`src/rtl/fetch_ctrl.sv`:
```
`default_nettype none
// +----------------------------------------------------------------------+
// | fetch_ctrl : RV32 fetch-stage PC sequencer with deferred redirects     |
// | Revision   : 1.0                                                       |
// +----------------------------------------------------------------------+
module fetch_ctrl #(
   parameter int                WIDTH       = 32,
   parameter logic [WIDTH-1:0]  RESET_PC    = '0,
   parameter int                BOOT_CYCLES = 2
) (
   input  logic             clk,
   input  logic             rst,
   input  logic             StallF,
   input  logic             PCSrcE,
   input  logic [WIDTH-1:0] PCTargetE,
   input  logic             imem_ready,
   output logic [WIDTH-1:0] PCF,
   output logic [WIDTH-1:0] PCPlus4F,
   output logic             fetch_valid,
   output logic             FlushD,
   output logic             FlushE,
   output logic [15:0]      redirect_count
);

   localparam logic [1:0] c_ST_BOOT = 2'd0;
   localparam logic [1:0] c_ST_RUN  = 2'd1;
   localparam logic [1:0] c_ST_WAIT = 2'd2;
   localparam int         c_BC_W    = (BOOT_CYCLES > 1) ? $clog2(BOOT_CYCLES) : 1;

   logic [1:0]        r_state, w_state_nxt;
   logic [WIDTH-1:0]  r_pc, w_pc_nxt;
   logic [c_BC_W-1:0] r_boot_cnt;
   logic              r_pend_valid, w_pend_valid_nxt;
   logic [WIDTH-1:0]  r_pend_target, w_pend_target_nxt;
   logic [15:0]       r_redirect_count;
   logic [WIDTH-1:0]  w_target;
   logic [WIDTH-1:0]  w_pc_plus4;
   logic              w_accept;
   logic              w_unused;

   // Redirect targets are always word aligned; the low bits are dropped.
   assign w_target   = {PCTargetE[WIDTH-1:2], 2'b00};
   assign w_unused   = ^PCTargetE[1:0];
   assign w_pc_plus4 = r_pc + WIDTH'(4);
   assign w_accept   = (r_state != c_ST_BOOT) && PCSrcE;

   always_ff @(posedge clk) begin
      if (rst) begin
         r_state <= c_ST_BOOT;
      end else begin
         r_state <= w_state_nxt;
      end
   end

   always_ff @(posedge clk) begin
      if (rst) begin
         r_pc             <= RESET_PC;
         r_boot_cnt       <= c_BC_W'(BOOT_CYCLES - 1);
         r_pend_valid     <= 1'b0;
         r_pend_target    <= '0;
         r_redirect_count <= '0;
      end else begin
         r_pc          <= w_pc_nxt;
         r_pend_valid  <= w_pend_valid_nxt;
         r_pend_target <= w_pend_target_nxt;
         if (r_state == c_ST_BOOT && r_boot_cnt != '0) begin
            r_boot_cnt <= r_boot_cnt - c_BC_W'(1);
         end
         if (w_accept && r_redirect_count != 16'hFFFF) begin
            r_redirect_count <= r_redirect_count + 16'd1;
         end
      end
   end

   always_comb begin
      w_state_nxt       = r_state;
      w_pc_nxt          = r_pc;
      w_pend_valid_nxt  = r_pend_valid;
      w_pend_target_nxt = r_pend_target;
      case (r_state)
         c_ST_BOOT: begin
            if (r_boot_cnt == '0) begin
               w_state_nxt = c_ST_RUN;
            end
         end
         c_ST_RUN: begin
            if (!imem_ready) begin
               w_state_nxt = c_ST_WAIT;
               if (PCSrcE) begin
                  w_pend_valid_nxt  = 1'b1;
                  w_pend_target_nxt = w_target;
               end
            end else if (PCSrcE) begin
               w_pc_nxt = w_target;
            end else if (!StallF) begin
               w_pc_nxt = w_pc_plus4;
            end
         end
         c_ST_WAIT: begin
            if (!imem_ready) begin
               if (PCSrcE) begin
                  w_pend_valid_nxt  = 1'b1;
                  w_pend_target_nxt = w_target;
               end
            end else begin
               w_state_nxt      = c_ST_RUN;
               w_pend_valid_nxt = 1'b0;
               // A fresh redirect supersedes whatever was deferred.
               if (PCSrcE) begin
                  w_pc_nxt = w_target;
               end else if (r_pend_valid) begin
                  w_pc_nxt = r_pend_target;
               end else if (!StallF) begin
                  w_pc_nxt = w_pc_plus4;
               end
            end
         end
         default: begin
            w_state_nxt = c_ST_BOOT;
         end
      endcase
   end

   always_comb begin
      FlushD      = w_accept;
      FlushE      = w_accept;
      fetch_valid = (r_state != c_ST_BOOT) && imem_ready && !StallF
                    && !PCSrcE && !r_pend_valid;
   end

   assign PCF            = r_pc;
   assign PCPlus4F       = w_pc_plus4;
   assign redirect_count = r_redirect_count;

endmodule
`default_nettype wire
```
`config.mk`:
```
export PLATFORM = ihp-sg13g2
export DESIGN_NAME = fetch_ctrl
export DESIGN_NICKNAME = d
export VERILOG_FILES = /design/src/rtl/fetch_ctrl.sv
export SDC_FILE = /design/constraint.sdc
export NUM_CORES = 1
export LEC_CHECK = 0
export BUFFER_PORTS_ARGS = -buffer_cell sg13g2_buf_2
export CORE_UTILIZATION = 57
export CTS_BUF_LIST = sg13g2_buf_4 sg13g2_buf_8 sg13g2_buf_16
export DETAILED_ROUTE_END_ITERATION = 16
export PLACE_DENSITY_LB_ADDON = 0.12
export SLEW_MARGIN = 30
export SYNTH_ARGS = -nofsm -noshare
export SYNTH_HDL_FRONTEND = slang
export SYNTH_SLANG_ARGS = --single-unit
```
`constraint.sdc`:
```
create_clock -name clk -period 1.9 [get_ports clk]
set_input_delay 0.38 -clock clk [delete_from_list [all_inputs] [get_ports clk]]
set_output_delay 0.38 -clock clk [all_outputs]
set_load 0.02 [all_outputs]
```
==> impl_metrics.ini, run 1 <==
[cells_and_area]
multiInputGateArea_um2 = 4968
nFillCells = 772
diodes = 0
nets = 976
area_delta_synth_final_pct = 26.74
final-seq-area_um2 = 3943
drive_gt1_share_pct = 19.21

[synthesis]
syn-cell-area_um2 = 9751
synth_cell_types = 35
synth-seq-cells = 80
synth.largest_area_cell = dfrbpq_1
synth_comb_area_leader = simple AND/OR/NAND/NOR gates
yosysSeqAreaShare_pct = 40.20
yosysTopAreaCellShare_pct = 40.20
muxShareOfSynthArea_pct = 1.117
synthFlopType = dfrbpq_1
syn_avg_cell_area_um2 = 14.38
synth_compound_area_share_pct = 17.13
synthCells = 678
synth_area_leaders = dfrbpq_1 (40%), nand2_1 (7.4%), a21oi_1 (6.2%)
synth_xor_area_share_pct = 7.146
synthSimpleGateAreaFrac_pct = 25.10
ys_warn_count = 1

[pwr]
power.static_leakage_nw = 346.3
p_seq_share_pct = 51.1
power_switching_mw = 0.9025
switching_share_pct = 19.13
intPower_mw = 3.815
pwr-share-comb_pct = 9.8
power_mw = 4.718
clock_power_share_pct = 39.1
p_per_area_nw_per_um2 = 381.8
vdd_drop_max_mv = 17.53

[global_routing]
grtUsagemetal3_pct = 17.30
grt_use_total_pct = 11.76
busiest_layer = Metal2
metal4_usage_pct = 0.1314
antenna_found_initial = 0
grt_pass1_wl_mm = 37.72
use_metal2_pct = 31.28
grt_overflow = 0
grt_pass1_vias = 5536
grt_max_degree = 17

[setup_path]
worst_setup_path_start_kind = flop
crit_chain = nand3_1 -> buf_1 -> nor2_1 -> nand3_1 -> buf_1 -> nor2_1 -> xnor2_1 -> buf_2
cp_data_arrival_time_ns = 1.68
worst-endpoint-required_ns = 1.52
crit_path_max_incr_delay_ns = 0.20
path_max_fanout = 4
endpoint_kind = output pin
criticalPathCategory = flop to output pin
critPathSlowestCell = nor2_1

[cts]
clkTransAtPathRegs_ns = 0.04
htree_num_levels = 4
ctsRootBufferMaster = buf_4
cts_sinks = 80
clk_latency_ns = 0.45
ctsHoldBuffers = 0
cts_tree = built
numCtsBuffers = 17
clk_path_buf_depth = 2

[sta]
final-hold-violation-count = 0
slew_headroom_pct = 81.38
slew_violations = 0
setup_violations = 22
finalClockSkew_ns = 0.004536
worst_slew_pin_slew_ns = 0.4669
rsz0062_at_grt = true
fin_ws_ns = -0.1579
fmax_ghz = 0.4859
drv_fanout = 1
fin_crit_ns = 2.058
post-route-period-util_pct = 108.3

[detailed_routing]
drtIter0Drc = 474
drt_first_pass_iters = 4
drt-total-wl_mm = 24.33
remaining_drc_errors = 0
ant_nets = 0
viasPerCell = 6.149
wire_per_inst_um = 25.97
num_vias = 5762

[floorplanning]
tap_cells = 0
die_area_um2 = 27490
die_width_um = 165.8
num_io_pins = 120
coreArea_um2 = 16720
die_h_um = 165.8
num_rows = 34
initial_core_util_pct = 58.32

[run_status]
status = finished with violations
violations = max-fanout violations, negative setup slack

[placement]
dpl.hpwl_mm = 17.95
port_buffers = 113
place_ws_ns = 0.1460
gp_congestion = 0.5173

[hold_path]
hold_path_class = input pin to flop

[flow_run]
maxCapViolations = 0
==> power by group through the flow <==
stage          sequential, mW  clock, mW  combinational (mW)
6_report                 2.41       1.85               0.461
5_1_grt                  2.41       1.93               0.506
4_1_cts                  2.41       1.87               0.447
3_5_place_dp             2.44          0               0.431
3_3_place_gp             2.43          0               0.420
2_1_floorplan            2.44          0               0.285
==> final timing paths <==
kind,startpoint,to,slack (ns),cells past startpoint
worst min register to register,r_pend_target[20],r_pend_target[20],0.30,2
worst max register to register,PCF[13],PCF[30],-0.09,15
worst max-delay path,PCF[13],PCPlus4F[21],-0.16,8
worst min-delay path,PCTargetE[4],r_pend_target[4],0.11,3
==> synthesized netlist by cell type, types with 15 or more instances <==
library cell and n:
xor2_1 16, nor3_1 18, nand3_1 26, nand2_1 99
a21oi_1 67, a22oi_1 17, xnor2_1 32, buf_2 15
buf_1 43, inv_1 30, dfrbpq_1 80, a221oi_1 23
nor2_1 39, o21ai_1 53
==> cell type report <==
cell class / instances / area share [%]
Timing Repair Buffer: 231 / 15.59
Inverter: 31 / 1.380
Clock buffer: 17 / 5.990
Sequential cell: 80 / 31.90
Tie cell: 84 / 4.933
Multi-Input combinational cell: 494 / 40.20
==> sequential cells by signal, indices dropped and copies added (netlist names) <==
| name | count |
|---|---|
| PCF | 30 |
| r_boot_cnt | 1 |
| r_pend_target | 30 |
| r_pend_valid | 1 |
| r_state | 2 |
| redirect_count | 16 |
==> cells by family after synthesis <==
logic type,count (synthesis)
compound gates,165
xor+xnor,48
buf+inv,102
flops,80
mux,6
other cells,2
simple gates,275
==> layout by cell type (no fill, tap or decap), types with 6 or more instances in the layout <==
cell	instances
and3_1	6
nand4_1	14
nand2_1	93
tiehi	80
inv_1	30
nand2b_1	14
buf_16	16
nor3_1	17
nor2_1	37
dfrbpq_1	67
a21oi_1	67
nand3b_1	6
xor2_1	16
nor2b_1	13
xnor2_1	32
buf_1	104
nand3_1	26
buf_2	125
and4_1	7
dfrbpq_2	13
a22oi_1	17
a221oi_1	23
nand2_2	7
mux2_1	6
o21ai_1	53
and2_1	10
==> timing repair <==
| item | 4_1_cts | 5_1_grt |
|---|---|---|
| setup buffers | 40 | 10 |
| gates resized for setup | 30 | 5 |
| pin swaps | 25 | 12 |
| setup endpoints to repair | 24 | 27 |
==> metal layers <==
layer / vias up / wire length, um
Metal5: - / 125
Metal4: 17 / 1540
Metal1: 2816 / -
Metal3: 280 / 10180
Metal2: 2649 / 12490
==> through the flow <==
step	hold WS, ns	utilization [%]	std cells	setup TNS, ns	instance area [um^2]
after floorplan	0.2754	-	760	0	10350
after global placement	0.2847	66.80	872	0	11170
after detailed placement	0.2910	66.80	872	0	11170
after CTS	0.07731	73.46	928	-2.086	12280
after global routing	0.08653	73.92	937	-4.740	12360
final	0.1058	73.92	937	-2.359	12360
==> critical path: cells and delay by family (launching register included) <==
family | cells | cell delay [ns]
xor+xnor | 1 | 0.11
simple gates | 4 | 0.56
buf+inv | 3 | 0.36
flops | 1 | 0.19
(Power assumes the default switching activity.)
==> run 2: changes to the inputs <==
CORE_MARGIN = 20   (was default)
REMOVE_ABC_BUFFERS = 1   (was default)
==> run 2 against run 1 <==
  * Highest routed layer unchanged
  * Core utilization increased by 2.6 points
  * Global-route usage is 0.70 points lower
  * Critical endpoint is now PCPlus4F[22]
  * Critical path type unchanged
  * Largest power group unchanged
  * Routed wire length up 0.62%
  * Final cell count increased by 0.53%
  * Maximum frequency fell by 2.4%
  * Final area up 0.84%
  * Non-clock buffer count increased by 5
  * The flow still finishes with violations (max-fanout violations, negative setup slack)
  * Sequential share of layout area decreased by 0.34 points
==> impl_metrics.ini, run 2 (synthesis gave the netlist of run 1 again) <==
[floorplanning]
num_rows = 33
num_io_pins = 120
die_width_um = 170.8
die_h_um = 170.8
initial_core_util_pct = 59.87
tap_cells = 0
die_area_um2 = 29170
coreArea_um2 = 16290

[setup_path]
worst_setup_path_start_kind = flop
startpoint = PCF[13]
crit_chain = nand3_1 -> nor4_2 -> buf_1 -> and2_1 -> and2_1 -> nand4_1 -> xnor2_1 -> buf_2
critPathSlowestCell = nor4_2
cp_data_arrival_time_ns = 1.73
r2r_setup_slack_ns = -0.14
r2r_cells = 16
cp_top_family = simple AND/OR/NAND/NOR gates
crit_top_cell = and2_1
r2r_start = PCF[6]
crit_buf_inv = 2
endpoint_kind = output pin
crit_path_max_incr_delay_ns = 0.22
crit_end = PCPlus4F[22]
r2r-end = PCF[30]
path_max_fanout = 2
criticalPathCategory = flop to output pin
crit_cells = 8
worst-endpoint-required_ns = 1.52

[global_routing]
grt_overflow = 0
grt_use_total_pct = 11.06
grt_pass1_vias = 5569
grt_max_degree = 17
grt_pass1_wl_mm = 36.89
antenna_found_initial = 0

[cells_and_area]
diodes = 0
final_cell_count_no_fill = 942
layout_common_cells = buf_2 (125), buf_1 (104), nand2_1 (90)
area_delta_synth_final_pct = 27.80
drive_gt1_share_pct = 19.75
nFillCells = 736
layout_commonest_cell = buf_2
nets = 981

[pwr]
power.static_leakage_nw = 315.2
vdd_drop_max_mv = 13.28
power_mw = 4.715
p_per_area_nw_per_um2 = 378.4

[sta]
whs_ns = 0.1020
setup_tns_ns = -2.993
worst_slew_pin_slew_ns = 0.4627
fin_crit_ns = 2.108
post-route-period-util_pct = 111.0
fmax_ghz = 0.4743
slew_violations = 0
setup_violations = 24
fin_ws_ns = -0.2082
rsz0062_at_grt = true
drv_fanout = 1
finalClockSkew_ns = 0.009652
slew_headroom_pct = 81.55
final-hold-violation-count = 0

[cts]
ctsRootBufferMaster = buf_4
cts_sinks = 80
clk_latency_ns = 0.46
cts_tree = built
clkTransAtPathRegs_ns = 0.04
ctsHoldBuffers = 0
clk_path_buf_depth = 2
htree_num_levels = 4
numCtsBuffers = 17

[hold_path]
min_from = PCTargetE[16]
hold_path_class = input pin to flop

[detailed_routing]
ant_nets = 0
viasPerCell = 6.203
wire_per_inst_um = 25.99
remaining_drc_errors = 0
drtIter0Drc = 462
num_vias = 5843
drt-total-wl_mm = 24.48
drt_first_pass_iters = 5

[flow_run]
maxCapViolations = 0

[placement]
gp_congestion = 0.5350
dpl.hpwl_mm = 18.37
port_buffers = 113
place_ws_ns = 0.1463
placed_cells = 883

[run_status]
violations = max-fanout violations, negative setup slack
status = finished with violations
[run 2: worst register-to-register path, stage delays in order (launching register included)]
cell	delay, ns
dfrbpq_1	0.18
nand3_1	0.16
buf_1	0.13
buf_8	0.09
nor4_2	0.15
nand3_1	0.15
buf_1	0.10
buf_1	0.06
buf_1	0.06
buf_1	0.07
buf_1	0.07
buf_1	0.07
buf_1	0.06
buf_1	0.07
nor4_2	0.16
mux2_1	0.20
a221oi_1	0.12
[run 2: power by group]
group          internal (mW)  total [mW]  switching [mW]
clock network           1.29        1.84           0.553
registers               2.37        2.41          0.0392
logic                  0.168       0.472           0.304
total                   3.82        4.72           0.896
[run 2: cell type report]
cell class	count	area [um^2]	share of cell area, %
Multi-Input combinational cell	494	4990	40.04
Timing Repair Buffer	236	2018	16.19
Clock buffer	17	740.3	5.941
Inverter	31	170.6	1.369
Tie cell	84	609.6	4.892
Sequential cell	80	3934	31.57
[run 2: how the worst min path moves through the flow]
stage / to / slack, ns / cells after the start
CTS: r_pend_target[22] / 0.08 / 3
global route: r_pend_target[16] / 0.07 / 3
detailed placement: r_pend_target[16] / 0.29 / 2
global placement: r_pend_target[13] / 0.28 / 2
floorplan: r_pend_target[13] / 0.27 / 2
finish: r_pend_target[16] / 0.10 / 3
[run 2: what timing repair did]
item / CTS / global route
setup endpoints to repair: 20 / 27
gates resized for setup: 25 / 16
pin swaps: 20 / 16
setup buffers: 31 / 14
hold endpoints to repair: 0 / 0
[run 2: through the flow]
stage | utilization [%] | area, um^2
global route | 76.52 | 12460
detailed placement | 69.14 | 11260
CTS | 75.65 | 12320
global placement | 69.14 | 11260
floorplan | - | 9624
finish | 76.52 | 12460
[run 2: routing by layer]
layer / routed length [um] / GRT usage, % / up-vias
Metal1: - / - / 2835
Metal2: 12320 / 28.50 / 2648
Metal3: 10330 / 16.64 / 344
Metal4: 1763 / 0.5357 / 16
Metal5: 61 / 0 / -
==> run 3: changes to the inputs <==
PLACE_DENSITY = 0.81   (was default)
PLACE_DENSITY_LB_ADDON = default   (was 0.12)
==> run 3 against run 2 <==
  * The flow still finishes with violations (max-fanout violations, negative setup slack)
  * Non-clock buffer count is 16 higher
  * Via count is 2.7% higher
  * Critical path type unchanged
  * Maximum frequency is 2.0% higher
  * Hold slack worse by 0.0033 ns
  * Register-to-register slack better by 0.22 ns
==> impl_metrics.ini, run 3 (synthesis gave the netlist of run 1 again) <==
[setup_path]
cp_data_arrival_time_ns = 1.69
path_max_fanout = 3
worst-endpoint-required_ns = 1.52
r2r_cells = 16
r2r-end = PCF[23]
endpoint_kind = output pin
r2r_setup_slack_ns = 0.08
r2r_start = PCF[13]
worst_setup_path_start_kind = flop
criticalPathCategory = flop to output pin

[cells_and_area]
diodes = 0
nets = 997
final-seq-area_um2 = 3941
drive_gt1_share_pct = 19.94
layout_commonest_cell = buf_2
multiInputGateArea_um2 = 4999
layout_common_cells = buf_2 (128), buf_1 (119), nand2_1 (91)
nFillCells = 712
area_delta_synth_final_pct = 28.97

[sta]
fin_crit_ns = 2.068
whs_ns = 0.09871
setup_tns_ns = -2.035
rsz0062_at_grt = true
final-hold-violation-count = 0
setup_violations = 20
post-route-period-util_pct = 108.8
slew_violations = 0
fmax_ghz = 0.4837
worst_slew_pin_slew_ns = 0.5311
slew_headroom_pct = 78.82
drv_fanout = 1
finalClockSkew_ns = 0.007857
fin_ws_ns = -0.1676

[run_status]
violations = max-fanout violations, negative setup slack
status = finished with violations

[floorplanning]
die_h_um = 170.8
num_rows = 33
tap_cells = 0
die_width_um = 170.8
num_io_pins = 120
coreArea_um2 = 16290
die_area_um2 = 29170
initial_core_util_pct = 59.87

[detailed_routing]
drt-total-wl_mm = 26.06
wire_per_inst_um = 27.21
drtIter0Drc = 537
drt_first_pass_iters = 5
ant_nets = 0
num_vias = 5999
remaining_drc_errors = 0
viasPerCell = 6.262

[cts]
clk_latency_ns = 0.46
clkTransAtPathRegs_ns = 0.04
ctsHoldBuffers = 0
cts_tree = built
htree_num_levels = 4
cts_sinks = 80
ctsRootBufferMaster = buf_4
clk_path_buf_depth = 2
numCtsBuffers = 17

[hold_path]
hold_path_class = input pin to flop
min_from = PCTargetE[16]
min_to = r_pend_target[16]
hold_depth = 3

[global_routing]
grt_pass1_wl_mm = 39.62
antenna_found_initial = 0
grt_pass1_vias = 5754
grt_use_total_pct = 11.85
grt_overflow = 0
grt_max_degree = 17

[pwr]
power.static_leakage_nw = 310.7
p_per_area_nw_per_um2 = 376.5
vdd_drop_max_mv = 7.626

[flow_run]
maxCapViolations = 0

[placement]
port_buffers = 113
dpl.hpwl_mm = 19.27
gp_congestion = 0.5370
==> run 3: cell count changes in the layout (fill, tap and decap cells not counted), sizes merged <==
| cell | change |
|---|---|
| buf | +16 |
==> run 3: layout make-up <==
cell class	instances	share of cell area [%]
clock buffers	17	5.887
multi-input cells	494	39.75
repair buffers	252	16.82
tie cells	84	4.848
inverters	31	1.356
flip-flops and latches	80	31.34
==> run 3: metal layers <==
layer	track usage, %	wire (um)	vias to the layer above
Metal1	-	-	2869
Metal2	31.37	13080	2728
Metal3	16.90	10600	396
Metal4	0.9768	2343	6
Metal5	0	40	-
==> run 3: worst max path at each step <==
| stage | start | end |
|---|---|---|
| 6_report | PCF[13] | PCPlus4F[22] |
| 5_1_grt | PCF[13] | PCPlus4F[31] |
| 4_1_cts | PCF[5] | PCPlus4F[22] |
| 3_5_place_dp | PCF[7] | PCPlus4F[31] |
| 3_3_place_gp | PCF[7] | PCPlus4F[31] |
| 2_1_floorplan | PCF[5] | PCPlus4F[31] |
==> run 3: timing repair <==
| action | CTS | global route |
|---|---|---|
| pin swaps | 20 | 19 |
| gates resized for setup | 27 | 23 |
| setup buffers | 50 | 24 |
| setup endpoints to repair | 22 | 28 |
==> run 3: worst max-delay path: stages, from the launching register on <==
cell and delay [ns]:
dfrbpq_2 0.20, nand3_1 0.13, nor4_2 0.18, buf_1 0.12, and2_1 0.12, and2_2 0.14, nand4_1 0.12, xnor2_1 0.12
buf_2 0.10
==> run 3: through the flow <==
step	util, %	cells	setup WS [ns]	instance area, um^2	total power [mW]
2_1_floorplan	-	689	0.08340	9624	2.658
3_3_place_gp	69.03	883	0.1583	11240	2.859
3_5_place_dp	69.03	883	0.1110	11240	2.879
4_1_cts	76.33	949	-0.1448	12430	4.721
5_1_grt	77.22	958	-0.2914	12580	4.861
6_report	77.22	958	-0.1676	12580	4.735
==> run 3: report_power, final <==
part	switching [mW]	internal (mW)
Sequential	0.0397	2.37
Clock	0.563	1.29
Combinational	0.311	0.168
Total	0.913	3.82
